Note: the PDK is modified. The flow below ran on ASAP7 with modified .lib files, in which the cells' delays, pin capacitances and power were randomly rescaled. The results are therefore not those of the original ASAP7. The other PDK files (.lef, .gds, wire RC) are unchanged.

===== src/rtl/jk_drive_controller.sv =====
// jk_drive_controller: drives J/K of an external JK flop (clocked by clk)
// toward a requested Q value, then checks the fed-back Q.
// Optional feature: define JK_DRIVE_RETRY_EN to re-drive after a failed
// check, up to MAX_RETRY extra attempts, before reporting an error.
module jk_drive_controller #(
    parameter bit PREFER_TOGGLE = 1'b0,
    parameter int MAX_RETRY     = 2
) (
    input  logic clk,
    input  logic rst,
    input  logic req_valid,
    input  logic req_target,
    output logic req_ready,
    input  logic q_fb,
    output logic j,
    output logic k,
    output logic done,
    output logic err
);

    typedef enum logic [1:0] {IDLE, DRIVE, CHECK} state_t;

    state_t state;
    logic   tgt;

    // A negative retry limit is meaningless in every build.
    if (MAX_RETRY < 0) begin : g_bad_max_retry
        $error("MAX_RETRY must be non-negative");
    end

    // J/K needed to move Q from q to t on the next clk edge.
    function automatic logic [1:0] excite(input logic q, input logic t);
        if (q == t)
            return 2'b00;
        else if (PREFER_TOGGLE)
            return 2'b11;
        else
            return t ? 2'b10 : 2'b01;
    endfunction

    // Accept only while idle and never during reset.
    assign req_ready = (state == IDLE) && !rst;

`ifdef JK_DRIVE_RETRY_EN
    localparam int CW = (MAX_RETRY < 1) ? 1 : $clog2(MAX_RETRY + 1);
    logic [CW-1:0] retry_cnt;
`endif

    // Control FSM: J/K live for exactly one DRIVE cycle, Q is judged in CHECK.
    always_ff @(posedge clk) begin
        if (rst) begin
            state <= IDLE;
            tgt   <= 1'b0;
            j     <= 1'b0;
            k     <= 1'b0;
            done  <= 1'b0;
            err   <= 1'b0;
`ifdef JK_DRIVE_RETRY_EN
            retry_cnt <= '0;
`endif
        end else begin
            done <= 1'b0;
            err  <= 1'b0;
            case (state)
                IDLE: begin
                    j <= 1'b0;
                    k <= 1'b0;
                    if (req_valid) begin
                        tgt    <= req_target;
                        {j, k} <= excite(q_fb, req_target);
                        state  <= DRIVE;
`ifdef JK_DRIVE_RETRY_EN
                        retry_cnt <= '0;
`endif
                    end
                end
                DRIVE: begin
                    // The external flop samples J/K on this edge.
                    j     <= 1'b0;
                    k     <= 1'b0;
                    state <= CHECK;
                end
                CHECK: begin
                    if (q_fb == tgt) begin
                        done  <= 1'b1;
                        state <= IDLE;
`ifdef JK_DRIVE_RETRY_EN
                    end else if (retry_cnt < CW'(MAX_RETRY)) begin
                        retry_cnt <= retry_cnt + CW'(1);
                        {j, k}    <= excite(q_fb, tgt);
                        state     <= DRIVE;
`endif
                    end else begin
                        done  <= 1'b1;
                        err   <= 1'b1;
                        state <= IDLE;
                    end
                end
                default: begin
                    j     <= 1'b0;
                    k     <= 1'b0;
                    state <= IDLE;
                end
            endcase
        end
    end

endmodule


===== config.mk =====
export PLATFORM = asap7
export DESIGN_NAME = jk_drive_controller
export DESIGN_NICKNAME = d
export VERILOG_FILES = /design/src/rtl/jk_drive_controller.sv
export SDC_FILE = /design/constraint.sdc
export NUM_CORES = 1
export LEC_CHECK = 0
export BUFFER_PORTS_ARGS = -buffer_cell BUFx2_ASAP7_75t_R
export CAP_MARGIN = 10
export CORE_AREA = 0.5 0.5 4.6 4.8
export CORNER = TC
export CTS_BUF_LIST = BUFx8_ASAP7_75t_R BUFx16f_ASAP7_75t_R
export DETAILED_ROUTE_END_ITERATION = 10
export DIE_AREA = 0 0 5.1 5.3
export GPL_TIMING_DRIVEN = 0
export PLACE_DENSITY = 0.53
export SLEW_MARGIN = 10
export SYNTH_ARGS = -nofsm -noshare
export SYNTH_HDL_FRONTEND = slang
export SYNTH_SLANG_ARGS = --single-unit
export TC_NLDM_LIB_FILES = /design/modified/asap7sc7p5t_AO_RVT_TT_nldm_211120.lib /design/modified/asap7sc7p5t_INVBUF_RVT_TT_nldm_220122.lib /design/modified/asap7sc7p5t_OA_RVT_TT_nldm_211120.lib /design/modified/asap7sc7p5t_SIMPLE_RVT_TT_nldm_211120.lib /design/modified/asap7sc7p5t_SEQ_RVT_TT_nldm_220123.lib

===== constraint.sdc =====
# times in ps, capacitances in fF
create_clock -name clk -period 241 [get_ports clk]
set_input_delay 12.05 -clock clk [delete_from_list [all_inputs] [get_ports clk]]
set_output_delay 12.05 -clock clk [all_outputs]
set_load 2 [all_outputs]

===== asap7_excerpts/config.mk =====
# Some lines of asap7/config.mk
# A value set with ?= is a default, which the design's own settings replace.
export DONT_USE_CELLS          = *x1p*_ASAP7* *xp*_ASAP7*
export DONT_USE_CELLS          += SDF* ICG*
export MIN_ROUTING_LAYER       ?= M2
export MIN_CLK_ROUTING_LAYER   ?= M4
export MAX_ROUTING_LAYER       ?= M7

===== asap7_excerpts/tech.lef =====
# Some lines of asap7/lef/asap7_tech_1x_201209.lef
LAYER M2
  TYPE ROUTING ;
  DIRECTION HORIZONTAL ;
  WIDTH 0.018 ;
  PITCH 0.045 0.036 ;
END M2
LAYER M3
  TYPE ROUTING ;
  DIRECTION VERTICAL ;
  PITCH 0.036 ;
  WIDTH 0.018 ;
END M3
LAYER M4
  TYPE ROUTING ;
  DIRECTION HORIZONTAL ;
  PITCH 0.048 ;
  WIDTH 0.024 ;
END M4
LAYER M5
  TYPE ROUTING ;
  DIRECTION VERTICAL ;
  PITCH 0.048 ;
  WIDTH 0.024 ;
END M5
LAYER M6
  TYPE ROUTING ;
  DIRECTION HORIZONTAL ;
  PITCH 0.064 ;
  WIDTH 0.032 ;
END M6
LAYER M7
  TYPE ROUTING ;
  DIRECTION VERTICAL ;
  PITCH 0.064 ;
  WIDTH 0.032 ;
  TYPE ROUTING ;
  DIRECTION VERTICAL ;
END M7
# Some lines of asap7/lef/asap7sc7p5t_28_R_1x_220121a.lef
SITE asap7sc7p5t
  CLASS CORE ;
  SIZE 0.054 BY 0.270 ;
END asap7sc7p5t

===== asap7_excerpts/setRC.tcl =====
# Some lines of asap7/setRC.tcl
# kohm/um and fF/um, for estimates until the routed wires are extracted.
set_layer_rc -layer M2 -resistance 4.62311E-02 -capacitance 1.84542E-01
set_layer_rc -layer M3 -resistance 3.63251E-02 -capacitance 1.53955E-01
set_layer_rc -layer M4 -resistance 2.03083E-02 -capacitance 1.89434E-01
set_layer_rc -layer M5 -resistance 1.93005E-02 -capacitance 1.71593E-01
set_layer_rc -layer M6 -resistance 1.18619E-02 -capacitance 1.76146E-01
set_layer_rc -layer M7 -resistance 1.25311E-02 -capacitance 1.47030E-01
set_wire_rc -signal -resistance 3.23151E-02 -capacitance 1.73323E-01
set_wire_rc -clock -resistance 5.13971E-02 -capacitance 1.44549E-01

===== asap7_excerpts/modified/cells.lib =====
/* modified .lib: these are not the original PDK's values */
/* An excerpt, not the whole library; the values are the modified ones that the flow read. It holds,
   for a selection of cell families, the type with the most total area after synthesis. It also
   covers part of the worst setup path after synthesis. Some of that path's arcs have their delay
   table, with only the index points near the path's slews and loads. Of an arc's conditions, only
   those that set its delay on the path are kept. Further tables are examples, with their first few
   index points only. Units and nominal conditions, the same in each file, are given once.
   Everything else is left out. */
/* /design/modified/asap7sc7p5t_AO_RVT_TT_nldm_211120.lib (modified) */
library (asap7sc7p5t_AO_RVT_TT_nldm_211120) {
  delay_model : table_lookup;
  capacitive_load_unit (1,ff);
  leakage_power_unit : "1pW";
  time_unit : "1ps";
  voltage_unit : "1V";
  input_threshold_pct_fall : 50;
  input_threshold_pct_rise : 50;
  nom_voltage : 0.7;
  output_threshold_pct_fall : 50;
  output_threshold_pct_rise : 50;
  slew_lower_threshold_pct_fall : 10;
  slew_lower_threshold_pct_rise : 10;
  slew_upper_threshold_pct_fall : 90;
  slew_upper_threshold_pct_rise : 90;
  lu_table_template (delay_template_7x7_x1) {
    variable_1 : input_net_transition;
    variable_2 : total_output_net_capacitance;
  }
  cell (AO32x2_ASAP7_75t_R) {
    area : 0.13122;
    leakage_power () {
      value : 118.602;
    }
    pin (Y) {
      direction : output;
      function : "(A1 * A2 * A3) + (B1 * B2)";
      timing () {
        related_pin : "B1";
        timing_sense : positive_unate;
        timing_type : combinational;
        when : "(A1 * A2 * !A3 * B2)";
        cell_rise (delay_template_7x7_x1) {
          index_1 ("5, 10, 20");
          index_2 ("1.44, 2.88");
          values ( \
            "31.5528, 36.5315", \
            "33.3958, 38.2474", \
            "36.8549, 41.8224" \
          );
        }
      }
    }
    pin (A1) {
      direction : input;
      capacitance : 0.645667;
    }
    pin (A2) {
      direction : input;
      capacitance : 0.529153;
    }
    pin (A3) {
      direction : input;
      capacitance : 0.589274;
    }
    pin (B1) {
      direction : input;
      capacitance : 0.564469;
    }
    pin (B2) {
      direction : input;
      capacitance : 0.509707;
    }
  }
}
/* /design/modified/asap7sc7p5t_INVBUF_RVT_TT_nldm_220122.lib (modified) */
library (asap7sc7p5t_INVBUF_RVT_TT_nldm_211120) {
  lu_table_template (delay_template_7x7_x1) {
    variable_1 : input_net_transition;
    variable_2 : total_output_net_capacitance;
  }
  power_lut_template (power_template_7x7_x1) {
    variable_1 : input_transition_time;
    variable_2 : total_output_net_capacitance;
  }
  cell (INVx1_ASAP7_75t_R) {
    area : 0.04374;
    leakage_power () {
      value : 43.9966;
    }
    pin (Y) {
      direction : output;
      function : "!A";
      timing () {
        related_pin : "A";
        timing_sense : negative_unate;
        timing_type : combinational;
        cell_rise (delay_template_7x7_x1) {
          index_1 ("20, 40");
          index_2 ("0.72, 1.44, 2.88");
          values ( \
            "12.8685, 16.9481, 23.4927", \
            "17.4158, 22.9754, 31.3421" \
          );
        }
      }
      internal_power () {
        related_pin : "A";
        rise_power (power_template_7x7_x1) {
          index_1 ("5, 10, 20");
          index_2 ("0.72, 1.44");
          values ( \
            "0.142244, 0.145966", \
            "0.135997, 0.139508", \
            "0.133807, 0.136027" \
          );
        }
      }
    }
    pin (A) {
      direction : input;
      capacitance : 0.712917;
    }
  }
}
/* /design/modified/asap7sc7p5t_SIMPLE_RVT_TT_nldm_211120.lib (modified) */
library (asap7sc7p5t_SIMPLE_RVT_TT_nldm_211120) {
  lu_table_template (delay_template_7x7_x1) {
    variable_1 : input_net_transition;
    variable_2 : total_output_net_capacitance;
  }
  power_lut_template (power_template_7x7_x1) {
    variable_1 : input_transition_time;
    variable_2 : total_output_net_capacitance;
  }
  cell (AND3x1_ASAP7_75t_R) {
    area : 0.08748;
    leakage_power () {
      value : 98.7448;
    }
    pin (Y) {
      direction : output;
      function : "(A * B * C)";
      internal_power () {
        related_pin : "C";
        rise_power (power_template_7x7_x1) {
          index_1 ("5, 10");
          index_2 ("0.72, 1.44, 2.88");
          values ( \
            "0.0826888, 0.0862958, 0.0901727", \
            "0.0799697, 0.0834114, 0.0873115" \
          );
        }
      }
    }
    pin (A) {
      direction : input;
      capacitance : 0.666423;
    }
    pin (B) {
      direction : input;
      capacitance : 0.624907;
    }
    pin (C) {
      direction : input;
      capacitance : 0.624088;
    }
  }
  cell (AND3x2_ASAP7_75t_R) {
    area : 0.10206;
    pin (Y) {
      direction : output;
      function : "(A * B * C)";
      timing () {
        related_pin : "B";
        timing_sense : positive_unate;
        timing_type : combinational;
        cell_rise (delay_template_7x7_x1) {
          index_1 ("10, 20");
          index_2 ("1.44, 2.88, 5.76");
          values ( \
            "23.5382, 26.9653, 32.6528", \
            "25.4184, 28.8309, 34.5134" \
          );
        }
      }
    }
    pin (A) {
      direction : input;
      capacitance : 0.667218;
    }
    pin (B) {
      direction : input;
      capacitance : 0.62241;
    }
    pin (C) {
      direction : input;
      capacitance : 0.660049;
    }
  }
  cell (XNOR2x2_ASAP7_75t_R) {
    area : 0.16038;
    leakage_power () {
      value : 141.922;
    }
    pin (Y) {
      direction : output;
      function : "(A * B) + (!A * !B)";
      timing () {
        related_pin : "A";
        timing_sense : positive_unate;
        timing_type : combinational;
        when : "B";
        cell_rise (delay_template_7x7_x1) {
          index_1 ("5, 10");
          index_2 ("1.44, 2.88");
          values ( \
            "23.2379, 27.1596", \
            "24.4631, 28.3843" \
          );
        }
      }
    }
    pin (A) {
      direction : input;
      capacitance : 1.01156;
    }
    pin (B) {
      direction : input;
      capacitance : 0.977962;
    }
  }
}
/* /design/modified/asap7sc7p5t_SEQ_RVT_TT_nldm_220123.lib (modified) */
library (asap7sc7p5t_SEQ_RVT_TT_nldm_220123) {
  lu_table_template (delay_template_7x7) {
    variable_1 : input_net_transition;
    variable_2 : total_output_net_capacitance;
  }
  power_lut_template (passive_power_template_7x1) {
    variable_1 : input_transition_time;
  }
  cell (DFFHQNx1_ASAP7_75t_R) {
    area : 0.2916;
    leakage_power () {
      value : 211.358;
    }
    pin (QN) {
      direction : output;
      function : "IQN";
      timing () {
        related_pin : "CLK";
        timing_sense : non_unate;
        timing_type : rising_edge;
        cell_fall (delay_template_7x7) {
          index_1 ("5, 10");
          index_2 ("2.88, 5.76");
          values ( \
            "60.1238, 72.7986", \
            "61.8968, 74.572" \
          );
        }
      }
    }
    pin (CLK) {
      direction : input;
      capacitance : 0.455747;
      internal_power () {
        when : "(!D * !QN)";
        fall_power (passive_power_template_7x1) {
          index_1 ("5, 10, 20");
          values ( \
            "0.568099, 0.564701, 0.558861" \
          );
        }
      }
    }
    pin (D) {
      direction : input;
      capacitance : 0.536469;
    }
    ff (IQN,IQNN) {
      clocked_on : "CLK";
      next_state : "!D";
    }
  }
}

The following results are with the modified .lib, not the original.
# After elaboration in Yosys (flattened, before gate mapping)

Index checks and enable logic that the tools add are counted.

Bits in registers: 7
Bits of input ports: 5
Logic and storage cells: 27

Equal/unequal tests: 5
Multiplexer cells: 10
Bitwise gates (word level): 1
Reduce and logical (&&, ||, !) cells: 5

Operator list:

| kind                                                             | count |
|---|---|
| 2-bit 2-to-1 mux                                                 | 3 |
| 1-bit 2-to-1 mux                                                 | 4 |
| 1-bit case mux with 2 select lines                               | 2 |
| 2-bit case mux with 2 select lines                               | 1 |
| 1-bit == test                                                    | 2 |
| 2-bit by 1-bit == test with 1-bit output (second input constant) | 1 |
| 2-bit == test (second input constant)                            | 1 |
| 2-bit logical NOT                                                | 1 |
| 2-bit != test (second input constant)                            | 1 |
| 2-bit AND reduction                                              | 1 |
| 2-bit OR reduction                                               | 1 |
| 1-bit logical AND                                                | 1 |
| 1-bit logical NOT                                                | 1 |
| 1-bit NOT                                                        | 1 |

# Logic depth before layout (Yosys ltp)

Depth in word-level cells: 4
Mapped depth: 3
Gate-level depth less buffers: 3

# Least setup slack after synthesis

No wires, ideal clock.

Path kind: register -> register
From: register state[1]
To: register j
Arrival: 134.6 ps
Required time: 220.0 ps
Slack: 85.5 ps
Stages on the path, launching flop included: 4
Path buffers: 0
Clock period less this slack: 155.5 ps
Cells stage by stage: DFFHQNx1 INVx1 AND3x2 AO32x2

Longest elaborated chain between the ends: 2
Elaborated cells on any way between the ends: 3
Those cells by class: 1 x eq/ne; 1 x mux; 1 x reduce/logical

RTL lines:

| item                                               | line | RTL |
|---|---|---|
| from (decl)                                        | 23   | `state_t state;` |
| from (signal assigned)                             | 52   | `state <= IDLE;` |
| from (signal assigned)                             | 71   | `state <= DRIVE;` |
| from (signal assigned)                             | 81   | `state <= CHECK;` |
| 2-bit == test or 2-bit logical NOT (tied branches) | 64   | `case (state)` |
| 1-bit case mux with 2 select lines                 | 64   |  |
| to (signal assigned)                               | 70   | `{j, k} <= excite(q_fb, req_target);` |
| to (decl)                                          | 15   | `output logic j,` |

Parallel ways exist; a longest one is shown, timed or not.
A chain may end at the register's enable or synchronous reset.

# Worst setup path in the final report

Same ends and word-level chain as after synthesis.

# The excerpt's cells in the synthesized netlist

Instances and area:

| library cell    | count | area of all instances (sq um) |
|---|---|---|
| DFFHQNx1        | 7     | 2.041 |
| INVx1           | 9     | 0.394 |
| AND3x1          | 3     | 0.262 |
| AO32x2          | 2     | 0.262 |
| XNOR2x2         | 1     | 0.160 |
| AND3x2          | 1     | 0.102 |
| other types (5) | 5     | 0.481 |
| all cells       | 28    | 3.703 |

# Slew, load and delay along the worst setup path after synthesis

No wires, ideal clock.

Path kind: register -> register
Launch clock arrival: 0.0 ps

Arc by arc:

| library cell | timing arc | edges        | input slew (ps) | fanout | output load (fF) | arc delay (ps) | arrival at the output (ps) |
|---|---|---|---|---|---|---|---|
| DFFHQNx1     | CLK -> QN  | rise -> fall | 0.0             | 5      | 3.16             | 59.6           | 59.6 |
| INVx1        | A -> Y     | fall -> rise | 37.5            | 1      | 0.62             | 16.1           | 75.7 |
| AND3x2       | B -> Y     | rise -> rise | 17.8            | 4      | 2.21             | 26.8           | 102.5 |
| AO32x2       | B1 -> Y    | rise -> rise | 15.0            | 1      | 0.54             | 32.0           | 134.6 |

Arrival: 134.6 ps
Required time: 220.0 ps
Slack: 85.5 ps

The following results are with the modified .lib, not the original.
==> impl_metrics.toml <==
[timing]
time_the_final_worst_path_needs_with_i_o_delays_and_setup_ps = 156.5
final.hold.worst_slack_ps = 5.260
finalCritPeriodShare_pct = 64.95
hold_violations = 0
worst-slew-pin-transition_ps = 45.84
finalClockSkew_ps = 0.3130
max_freq_mhz = 6388
totalNegativeSetupSlack_ps = 0
finalMaxSlewViolations = 0
timing.slew.headroom_pct = 85.68
setup_viol = 0
grt_setup_unrepaired = "no"

[pwr]
sequentialPowerShare_pct = 41.0
swShare_pct = 21.66
clock_share_of_power_pct = 50.2
internal_power_uw = 71.91
power_density_nw_per_um2 = 15620
power_leakage_uw = 0.004476
share_comb_of_total_power_pct = 8.8
switching_power_uw = 19.88
irDropWorstVdd_uv = 2694
totalPowerFinal_uw = 91.79

[synthesis]
synthCells = 28
netlist.area_leader.share_pct = 55.12
post-synth-top-area-cell = "DFFHQNx1_ASAP7_75t_R"
synth-seq-area-share_pct = 55.12
synth_cell_type_count = 11
postSynthRegisterBits = 7
postSynthNetCount = 33
syn_area_per_cell_um2 = 0.1323
synthTopCellsByArea = "DFFHQNx1_ASAP7_75t_R (55%), INVx1_ASAP7_75t_R (11%), AND3x1_ASAP7_75t_R (7.1%)"
post-synth-top-count-cell = "INVx1_ASAP7_75t_R"
postSynth.topFlopCell = "DFFHQNx1_ASAP7_75t_R"
yosys_warnings = 1
postSynth.asyncResetShare_pct = 0
synth.cells.most_frequent = "INVx1_ASAP7_75t_R (9), DFFHQNx1_ASAP7_75t_R (7), AND3x1_ASAP7_75t_R (3)"
synth.cell_area_um2 = 3.703

[run_status]
outcome = "finished, final reports clean"

[detailed_routing]
detailedRoute.firstPassIterationCount = 1
first_iter_violations = 0
route.final.wire_length_um = 52
antenna_left = 0
vias = 247
detail_route.drc_violations = 0
post_drt_via_cell_ratio = 3.431
wl_per_instance_um = 0.7222

[setup_path]
buffers_plus_inverters_on_the_worst_setup_path = 1
timing.critical_path.to_type = "flop"
crit_path_start_kind = "flop"
critical_path_fanouts_max = 5
critPathMaxStageDelay_ps = 63
critPathArrivalTime_ps = 172
cp_slowest_cell = "DFFHQNx1_ASAP7_75t_R"
critical_path.cell_chain = "INVx1 -> AND3x2 -> AO32x2"
crit_family = "flip-flops"
cp.required_ps = 257
worstSetupPathType = "flop to flop"

[global_route]
gr-total-overflow = 0
globalRouteTotalUtil_pct = 2.988
grt_max_degree = 6
grt_pass1_vias = 252
grt_first_pass_wirelength_um = 84

[cts]
cts_max_path_buffers = 2
root_buffer = "BUFx8_ASAP7_75t_R"
numClockSinks = 7
cts_inserted_buffers = 3
worst_setup_hold_path_clk_slew_ps = 7
cts-htree-levels = 1
cts_setup_buffers = 0
clock_tree_from_tritoncts = "done"
worst_skew_pair.late_latency_ps = 30

[place]
gp_weighted_congestion = 0.4722
place.port_buffers = 9
hpwl_after_detailed_placement_um = 42.80

[floorplan]
die_w_um = 5.100
die-area_um2 = 27.03
initial_core_util_pct = 22.58
ios = 10
dieHeight_um = 5.300
core_area_um2 = 16.40
rows = 15

[cells_and_area]
area_growth_syn_to_layout_pct = 58.68
final_nets = 48
drive_above_1_share_pct = 47.62
final.fill_count = 78
utilization_pct = 35.82
antennaDiodeCount = 0

[flow_run]
max-cap-violations = 0

[worst_hold_path]
path_category_of_the_worst_min_delay_check = "input port to flop"
## state kept, by name, indices dropped and copies added (netlist names)
signal  cells
j           1
k           1
done        1
err         1
tgt         1
state       2
## kinds of logic after synthesis
logic type / synth area share, %
XOR/XNOR: 4.331
buffers and inverters: 12.60
AND/OR/NAND/NOR: 15.35
flip-flops: 55.12
AO/OA/AOI/OAI: 12.60
## layout by cell type, fill, tap and decap left out
cell type / synthesis / layout
DFFHQNx1_ASAP7_75t_R: 7 / 7
BUFx2_ASAP7_75t_R: 0 / 10
AND2x2_ASAP7_75t_R: 1 / 1
BUFx8_ASAP7_75t_R: 0 / 3
AOI21x1_ASAP7_75t_R: 1 / 1
AO21x1_ASAP7_75t_R: 1 / 1
AO32x2_ASAP7_75t_R: 2 / 2
INVx3_ASAP7_75t_R: 1 / 1
AND3x2_ASAP7_75t_R: 1 / 1
AND4x2_ASAP7_75t_R: 1 / 1
XNOR2x2_ASAP7_75t_R: 1 / 1
INVx1_ASAP7_75t_R: 9 / 10
AND3x1_ASAP7_75t_R: 3 / 3
## power groups by stage
stage	clock [µW]	sequential (µW)	combinational, µW
2_1_floorplan	0	38.1	5.31
3_3_place_gp	0	38.2	7.82
3_5_place_dp	0	38.2	7.87
4_1_cts	47.1	37.6	8.11
5_1_grt	48.9	37.7	8.48
6_report	46.1	37.6	8.05
## cell type report
| class | count | area (µm²) | area share (%) |
|---|---|---|---|
| flip-flops and latches | 7 | 2.041 | 34.74 |
| well taps | 30 | 0.8748 | 14.89 |
| multi-input cells | 11 | 1.196 | 20.35 |
| clock buffers | 3 | 0.5249 | 8.933 |
| clock inverters | 1 | 0.04374 | 0.7444 |
| inverters | 10 | 0.4666 | 7.940 |
| repair buffers | 10 | 0.7290 | 12.41 |
## worst paths after layout
| path | from | end | slack, ps | depth (start not counted) |
|---|---|---|---|---|
| worst max-delay path | state[1]$_SDFFE_PP0P_ | j$_SDFFE_PP0N_ | 84 | 3 |
| worst min-delay path | rst | state[1]$_SDFFE_PP0P_ | 5 | 3 |
| worst max register to register | state[1]$_SDFFE_PP0P_ | j$_SDFFE_PP0N_ | 84 | 3 |
| worst min register to register | tgt$_SDFFE_PP0P_ | tgt$_SDFFE_PP0P_ | 60 | 1 |
## per-stage QoR
stage | setup slack (ps) | instance area [µm²] | std cells
after floorplan | 85.47 | 3.703 | 28
after global placement | 79.76 | 5.234 | 67
final | 84.47 | 5.876 | 72
after detailed placement | 80.57 | 5.234 | 67
after CTS | 84.82 | 5.876 | 72
after global routing | 81.15 | 5.876 | 72
## per-layer routing
| metal | share of wire [%] | GRT usage [%] | wire length (µm) |
|---|---|---|---|
| M2 | 31 | 4.878 | 16 |
| M3 | 48 | 5.141 | 25 |
| M4 | 5.8 | 0.5310 | 3 |
| M5 | 12 | 4.326 | 6 |
| M6 | 0 | 0 | 0 |
| M7 | 0 | 0 | 0 |
## worst register-to-register path: stages (launching register included)
cell and delay (ps):
DFFHQNx1_ASAP7_75t_R 63, INVx1_ASAP7_75t_R 17, AND3x2_ASAP7_75t_R 28, AO32x2_ASAP7_75t_R 34
## repair_timing
item / in CTS / in global routing
gates resized for setup: 0 / 0
hold buffers: 1 / 0
endpoints found under the hold margin: 1 / 0
Note: power is estimated with default switching activity, not from simulation.
